==> src/rtl/est_state_update_serial_if.sv <==
// ============================================================================
// Module      : est_state_update_serial_if
// Description : Request/result bundle for the serial 2x2 Kalman measurement
//               update: start handshake, gain/state/observation operands,
//               and the busy/done/updated-state results.
// Revision    : 1.0 - initial release
// ============================================================================
`default_nettype none

`ifndef FXP_N
`define FXP_N 16
`endif

interface est_state_update_serial_if #(
  parameter int N = `FXP_N
);
  logic         start;
  logic [N-1:0] k00;
  logic [N-1:0] k01;
  logic [N-1:0] k10;
  logic [N-1:0] k11;
  logic [N-1:0] x00;
  logic [N-1:0] x10;
  logic [N-1:0] z00;
  logic [N-1:0] z10;
  logic [N-1:0] zp00;
  logic [N-1:0] zp10;
  logic         busy;
  logic         done;
  logic [N-1:0] X00;
  logic [N-1:0] X10;

  // Requester side: issues operands and start, observes results
  modport master (
    output start, k00, k01, k10, k11, x00, x10, z00, z10, zp00, zp10,
    input  busy, done, X00, X10
  );

  // Datapath side: consumes operands, produces results
  modport slave (
    input  start, k00, k01, k10, k11, x00, x10, z00, z10, zp00, zp10,
    output busy, done, X00, X10
  );
endinterface

`default_nettype wire

==> src/rtl/est_state_update_serial.sv <==
// ============================================================================
// Module      : est_state_update_serial
// Description : Serial 2x2 Kalman measurement update. Forms the innovation
//               r = z - zp, then X = x + K*r, one state row at a time, using
//               two shared full-width multipliers and one 2N-bit adder over a
//               six-cycle schedule (IDLE, RES, L0, C0, L1, C1).
// Revision    : 1.0 - initial release
// ============================================================================
`default_nettype none

`ifndef FXP_N
`define FXP_N 16
`endif
`ifndef FXP_FRAC
`define FXP_FRAC 8
`endif

module est_state_update_serial #(
  parameter int N    = `FXP_N,
  parameter int FRAC = `FXP_FRAC
) (
  input  wire logic                 clk,
  input  wire logic                 rst,
  est_state_update_serial_if.slave  bus
);

  localparam int c_LANES = 2;

  typedef enum logic [2:0] {
    S_IDLE = 3'd0,
    S_RES  = 3'd1,
    S_L0   = 3'd2,
    S_C0   = 3'd3,
    S_L1   = 3'd4,
    S_C1   = 3'd5
  } state_t;

  state_t r_state;
  state_t w_state_nxt;
  logic   w_busy;

  // Operands captured on the accepting edge
  logic [N-1:0] r_k00, r_k01, r_k10, r_k11;
  logic [N-1:0] r_x00, r_x10;
  logic [N-1:0] r_z00, r_z10, r_zp00, r_zp10;

  // Innovation (residual) registers
  logic [N-1:0] r_r0, r_r1;

  // Shared multiplier operand registers, one pair per lane
  logic [N-1:0] r_mul_a [c_LANES];
  logic [N-1:0] r_mul_b [c_LANES];

  // Result registers
  logic [N-1:0] r_upd00, r_upd10;
  logic         r_done;

  // Datapath wires
  logic [2*N-1:0] w_prod [c_LANES];
  logic [2*N-1:0] w_sum;
  logic [N-1:0]   w_trunc;
  logic           w_unused_sum_bits;

  // Two shared multipliers producing full 2N-bit signed products
  generate
    for (genvar g = 0; g < c_LANES; g++) begin : g_mul
      logic [2*N-1:0] w_a_ext;
      logic [2*N-1:0] w_b_ext;
      assign w_a_ext  = {{N{r_mul_a[g][N-1]}}, r_mul_a[g]};
      assign w_b_ext  = {{N{r_mul_b[g][N-1]}}, r_mul_b[g]};
      assign w_prod[g] = w_a_ext * w_b_ext;
    end
  endgenerate

  // Dot-product sum wraps at 2N bits; the Q-format window drops FRAC LSBs
  assign w_sum             = w_prod[0] + w_prod[1];
  assign w_trunc           = w_sum[FRAC+N-1:FRAC];
  assign w_unused_sum_bits = ^{w_sum[2*N-1:FRAC+N], w_sum[FRAC-1:0]};

  // State register
  always_ff @(posedge clk) begin
    if (rst) begin
      r_state <= S_IDLE;
    end else begin
      r_state <= w_state_nxt;
    end
  end

  // Next-state logic: each working state lasts exactly one cycle
  always_comb begin
    w_state_nxt = S_IDLE;
    w_busy      = 1'b1;
    case (r_state)
      S_IDLE: begin
        w_busy      = 1'b0;
        w_state_nxt = bus.start ? S_RES : S_IDLE;
      end
      S_RES:   w_state_nxt = S_L0;
      S_L0:    w_state_nxt = S_C0;
      S_C0:    w_state_nxt = S_L1;
      S_L1:    w_state_nxt = S_C1;
      S_C1:    w_state_nxt = S_IDLE;
      default: begin
        w_busy      = 1'b0;
        w_state_nxt = S_IDLE;
      end
    endcase
  end

  // Operand capture, residual formation, multiplier loading and row updates
  always_ff @(posedge clk) begin
    if (rst) begin
      r_k00   <= '0;
      r_k01   <= '0;
      r_k10   <= '0;
      r_k11   <= '0;
      r_x00   <= '0;
      r_x10   <= '0;
      r_z00   <= '0;
      r_z10   <= '0;
      r_zp00  <= '0;
      r_zp10  <= '0;
      r_r0    <= '0;
      r_r1    <= '0;
      r_upd00 <= '0;
      r_upd10 <= '0;
      for (int i = 0; i < c_LANES; i++) begin
        r_mul_a[i] <= '0;
        r_mul_b[i] <= '0;
      end
    end else begin
      case (r_state)
        S_IDLE: begin
          if (bus.start) begin
            r_k00  <= bus.k00;
            r_k01  <= bus.k01;
            r_k10  <= bus.k10;
            r_k11  <= bus.k11;
            r_x00  <= bus.x00;
            r_x10  <= bus.x10;
            r_z00  <= bus.z00;
            r_z10  <= bus.z10;
            r_zp00 <= bus.zp00;
            r_zp10 <= bus.zp10;
          end
        end
        S_RES: begin
          r_r0 <= r_z00 - r_zp00;
          r_r1 <= r_z10 - r_zp10;
        end
        S_L0: begin
          r_mul_a[0] <= r_k00;
          r_mul_b[0] <= r_r0;
          r_mul_a[1] <= r_k01;
          r_mul_b[1] <= r_r1;
        end
        S_C0: begin
          r_upd00 <= r_x00 + w_trunc;
        end
        S_L1: begin
          r_mul_a[0] <= r_k10;
          r_mul_b[0] <= r_r0;
          r_mul_a[1] <= r_k11;
          r_mul_b[1] <= r_r1;
        end
        S_C1: begin
          r_upd10 <= r_x10 + w_trunc;
        end
        default: begin
        end
      endcase
    end
  end

  // Completion pulse in the cycle following the final capture
  always_ff @(posedge clk) begin
    if (rst) begin
      r_done <= 1'b0;
    end else begin
      r_done <= (r_state == S_C1);
    end
  end

  assign bus.busy = w_busy;
  assign bus.done = r_done;
  assign bus.X00  = r_upd00;
  assign bus.X10  = r_upd10;

endmodule

`default_nettype wire

==> src/flat_wrapper.sv <==
// flat-port wrapper written by rule: the top's interface ports become plain ports
module est_state_update_serial_flat 
#(
  parameter int N    = `FXP_N,
  parameter int FRAC = `FXP_FRAC
)
  (clk, rst, bus_start, bus_k00, bus_k01, bus_k10, bus_k11, bus_x00, bus_x10, bus_z00, bus_z10, bus_zp00, bus_zp10, bus_busy, bus_done, bus_X00, bus_X10);
  est_state_update_serial_if #(.N(N)) bus_i ();
  input  wire logic clk;
  input  wire logic rst;
  input wire logic [$bits(bus_i.start)-1:0] bus_start;
  input wire logic [$bits(bus_i.k00)-1:0] bus_k00;
  input wire logic [$bits(bus_i.k01)-1:0] bus_k01;
  input wire logic [$bits(bus_i.k10)-1:0] bus_k10;
  input wire logic [$bits(bus_i.k11)-1:0] bus_k11;
  input wire logic [$bits(bus_i.x00)-1:0] bus_x00;
  input wire logic [$bits(bus_i.x10)-1:0] bus_x10;
  input wire logic [$bits(bus_i.z00)-1:0] bus_z00;
  input wire logic [$bits(bus_i.z10)-1:0] bus_z10;
  input wire logic [$bits(bus_i.zp00)-1:0] bus_zp00;
  input wire logic [$bits(bus_i.zp10)-1:0] bus_zp10;
  output wire logic [$bits(bus_i.busy)-1:0] bus_busy;
  output wire logic [$bits(bus_i.done)-1:0] bus_done;
  output wire logic [$bits(bus_i.X00)-1:0] bus_X00;
  output wire logic [$bits(bus_i.X10)-1:0] bus_X10;
  assign bus_i.start = bus_start;
  assign bus_i.k00 = bus_k00;
  assign bus_i.k01 = bus_k01;
  assign bus_i.k10 = bus_k10;
  assign bus_i.k11 = bus_k11;
  assign bus_i.x00 = bus_x00;
  assign bus_i.x10 = bus_x10;
  assign bus_i.z00 = bus_z00;
  assign bus_i.z10 = bus_z10;
  assign bus_i.zp00 = bus_zp00;
  assign bus_i.zp10 = bus_zp10;
  assign bus_busy = bus_i.busy;
  assign bus_done = bus_i.done;
  assign bus_X00 = bus_i.X00;
  assign bus_X10 = bus_i.X10;
  est_state_update_serial #(.N(N), .FRAC(FRAC)) u_core (.clk(clk), .rst(rst), .bus(bus_i));
endmodule
==> config.mk <==
export PLATFORM = ihp-sg13g2
export DESIGN_NAME = est_state_update_serial_flat
export DESIGN_NICKNAME = d
export VERILOG_FILES = /design/src/rtl/est_state_update_serial_if.sv /design/src/rtl/est_state_update_serial.sv /design/src/flat_wrapper.sv
export SDC_FILE = /design/constraint.sdc
export NUM_CORES = 2
export LEC_CHECK = 0
export ABC_CLOCK_PERIOD_IN_PS = 6750
export BUFFER_PORTS_ARGS = -buffer_cell sg13g2_buf_2
export CAP_MARGIN = 15
export CORE_MARGIN = 35
export CORE_UTILIZATION = 60
export DETAILED_ROUTE_END_ITERATION = 10
export GPL_TIMING_DRIVEN = 0
export HOLD_SLACK_MARGIN = 0.12
export MAX_ROUTING_LAYER = Metal4
export PLACE_DENSITY = 0.85
export SYNTH_ARGS = -nofsm -noshare
export SYNTH_HDL_FRONTEND = slang
export SYNTH_SLANG_ARGS = --single-unit
export TNS_END_PERCENT = 50
==> constraint.sdc <==
create_clock -name clk -period 6.75 [get_ports clk]
set_input_delay 1.0125 -clock clk [delete_from_list [all_inputs] [get_ports clk]]
set_output_delay 1.0125 -clock clk [all_outputs]
set_load 0.01 [all_outputs]
==> impl_metrics.yaml <==
run_status:
  status: "finished clean"
floorplanning:
  core_um2: 109200
  tap-cell-count: 0
  ios: 197
  initial_core_util_pct: 60.64
  die_w_um: 402.3
  rows: 87
  die-area_um2: 161800
  fp.dieH_um: 402.3
cells_and_area:
  nets: 6575
  multi_input_area_um2: 45930
  fillers: 5664
  ff_latch_area_um2: 14300
  antenna_cells: 0
  drive_above_1_share_pct: 7.514
  area_growth_pct: 12.65
  largestRegisters: "u_core.r_mul_a: 32 flops, u_core.r_mul_b: 32 flops"
timing:
  drv_slew: 0
  skew_ns: 0.01471
  fin_crit_ns: 6.411
  period_share_pct: 94.98
  relSlewSlack_pct: 85.35
  finalHoldViolations: 0
  fmax_ghz: 0.1560
  drv_fanout: 0
  worst_slack_ns: 0.3390
  setup_viol: 0
  tightestPinTransition_ns: 0.3673
power:
  leakagePower_nw: 2556
  power_density_nw_per_um2: 65.00
  power_mw: 4.850
  irDropWorstVdd_uv: 5407
placed_design:
  gp_congestion: 0.6571
  io_buffers: 196
  hpwlAfterDp_um: 141900
  pre_cts_slack_ns: 0.1047
worst_setup_path:
  arrival_ns: 6.57
  end_kind: "flop"
  worstSetupPathType: "flop to flop"
  slowest_delay_ns: 0.29
  rr_endpoint: "u_core.bus.X00[15]"
  cp.required_ns: 6.91
  crit_buf_inv: 10
  crit_family: "compound AO/OA/AOI/OAI gates"
  setup.worst_path.start_class: "flop"
  crit_top_cell: "o21ai_1"
  r2r_cells: 43
  worstReg2RegStart: "u_core.r_mul_a[0][17]"
  worst-path-max-fanout: 8
  r2r_slack_ns: 0.34
  slowest_stage: "nor4_1"
global_route:
  grt_pass1_vias: 36420
  grt_pass1_wl_um: 250900
  antenna_found_initial: 1
  track_usage_pct: 17.98
  grt_overflow: 0
  grt_start_max_net_pins: 11
drt:
  drt_iter0_drc: 3263
  wl_um: 169300
  num_vias: 39960
  via_per_inst: 6.229
  first_pass_iters: 7
  drc: 0
  wl_per_cell_um: 26.38
  ant_nets: 0
clock_network:
  clk_pin_slew_ns: 0.03
  tritoncts: "done"
  clockBufferDepth: 3
  cts-root-buf: "buf_16"
  clock_latency_ns: 0.29
  htree_levels: 3
  cts_buffers: 46
  cts_sinks: 292
synthesis:
  synth_compound_area_share_pct: 17.86
  synthMuxAreaShare_pct: 1.041
  yosys.cell_count.top_type: "nand2_1"
  ys_seq_elements: 292
  synth_top_cell_area_share_pct: 21.60
  synth_area_um2: 66240
  yosysSeqAreaShare_pct: 21.60
  synth_area_leader_cell: "dfrbpq_1"
  ys_types: 41
  synthCells: 5585
  yosysWarnings: 1
  avgSynthCellArea_um2: 11.86
  netlist_top_cells_count: "nand2_1, xnor2_1, a21oi_1, nor2_1, buf_1"
  synth_xor_area_share_pct: 21.61
  synth_simple_gate_area_share_pct: 28.81
  synth_comb_area_leader: "simple AND/OR/NAND/NOR gates"
  synth_flop_cell: "dfrbpq_1"
  synth_area_leaders: "dfrbpq_1, xnor2_1, nand2_1, a21oi_1, o21ai_1"
min_path:
  hp-class: "flop to flop"
  min_to: "u_core.r_k11[4]"
  hold_start: "u_core.r_k11[4]"
  hold-path-cell-count: 2
job:
  maxCapViolCount: 0
-- layout make-up --
type	instances	share of cell area, %
flip-flops and latches	292	19.17
clock inverters	2	0.01945
repair buffers	488	5.374
multi-input cells	4567	61.55
clock buffers	49	2.979
inverters	133	0.9775
tie cells	292	2.840
plain buffers	592	7.086
-- through the flow --
step	setup TNS (ns)	hold WS [ns]	cell area (µm²)	utilization, %	std cells
CTS	0	0.2956	74210	67.94	6377
global placement	0	0.2852	70130	64.20	6072
global route	-0.1277	0.3085	74620	68.31	6415
finish	0	0.2979	74620	68.31	6415
detailed placement	0	0.2890	71970	65.89	6326
floorplan	0	0.2706	68350	-	5876
-- tightest hold or removal path: stages (launching register included) --
cell and delay (ns):
dfrbpq_1 0.18, nand2_1 0.04, a21oi_1 0.05
-- placed cells by master (no fill, tap or decap), drive strengths merged --
cell,synthesis,final
mux2,38,38
and3,23,23
tiehi,1,292
xnor2,751,751
nor3,59,59
or2,111,111
and2,172,172
or3,20,20
inv,133,135
nand3b,21,21
nand3,92,92
dfrbpq,292,292
o21ai,399,399
a221oi,43,43
nand4,81,81
nor4,14,14
and4,20,20
nand2b,99,99
nor2,436,436
a21oi,497,497
or4,9,9
a22oi,169,169
xor2,235,235
nor2b,61,61
a21o,92,92
nand2,1125,1125
buf,592,1129
-- how the worst max path moves through the flow --
stage,from,to,slack (ns),cells past startpoint
finish,u_core.r_mul_a[0][17],u_core.bus.X00[15],0.34,43
CTS,u_core.r_mul_a[0][2],u_core.bus.X10[14],0.08,44
global route,u_core.r_mul_a[0][17],u_core.bus.X00[15],-0.06,43
global placement,u_core.r_mul_a[0][19],u_core.bus.X10[15],1.02,42
floorplan,u_core.r_mul_b[0][20],u_core.bus.X10[15],1.88,44
detailed placement,u_core.r_mul_a[0][2],u_core.bus.X10[15],0.10,45
-- what timing repair did --
item | CTS | global route
endpoints found under the setup margin | 0 | 11
setup buffers | 0 | 37
gates resized for setup | 0 | 25
hold buffers | 0 | 0
-- power by group --
part / switching [mW] / internal (mW) / total, mW
logic: 0.427 / 0.249 / 0.676
registers: 0.0481 / 2.49 / 2.54
clock network: 0.573 / 1.06 / 1.63
-- per-layer routing --
layer / routed length (µm) / share of wire [%] / global-route usage (%) / vias to the layer above
Metal3: 71020 / 42 / 19.82 / 2155
Metal1: - / - / - / 19760
Metal4: 15840 / 9.4 / 0.7839 / 0
Metal2: 82400 / 49 / 32.89 / 18040
Metal5: 0 / 0 / - / -
-- kinds of logic after synthesis --
kind of cell / count (synthesis)
buf+inv: 725
other cells: 1
mux: 38
compound gates: 1200
simple gates: 2343
flops: 292
xor+xnor: 986
No activity file was read; power rests on OpenSTA's default activity.
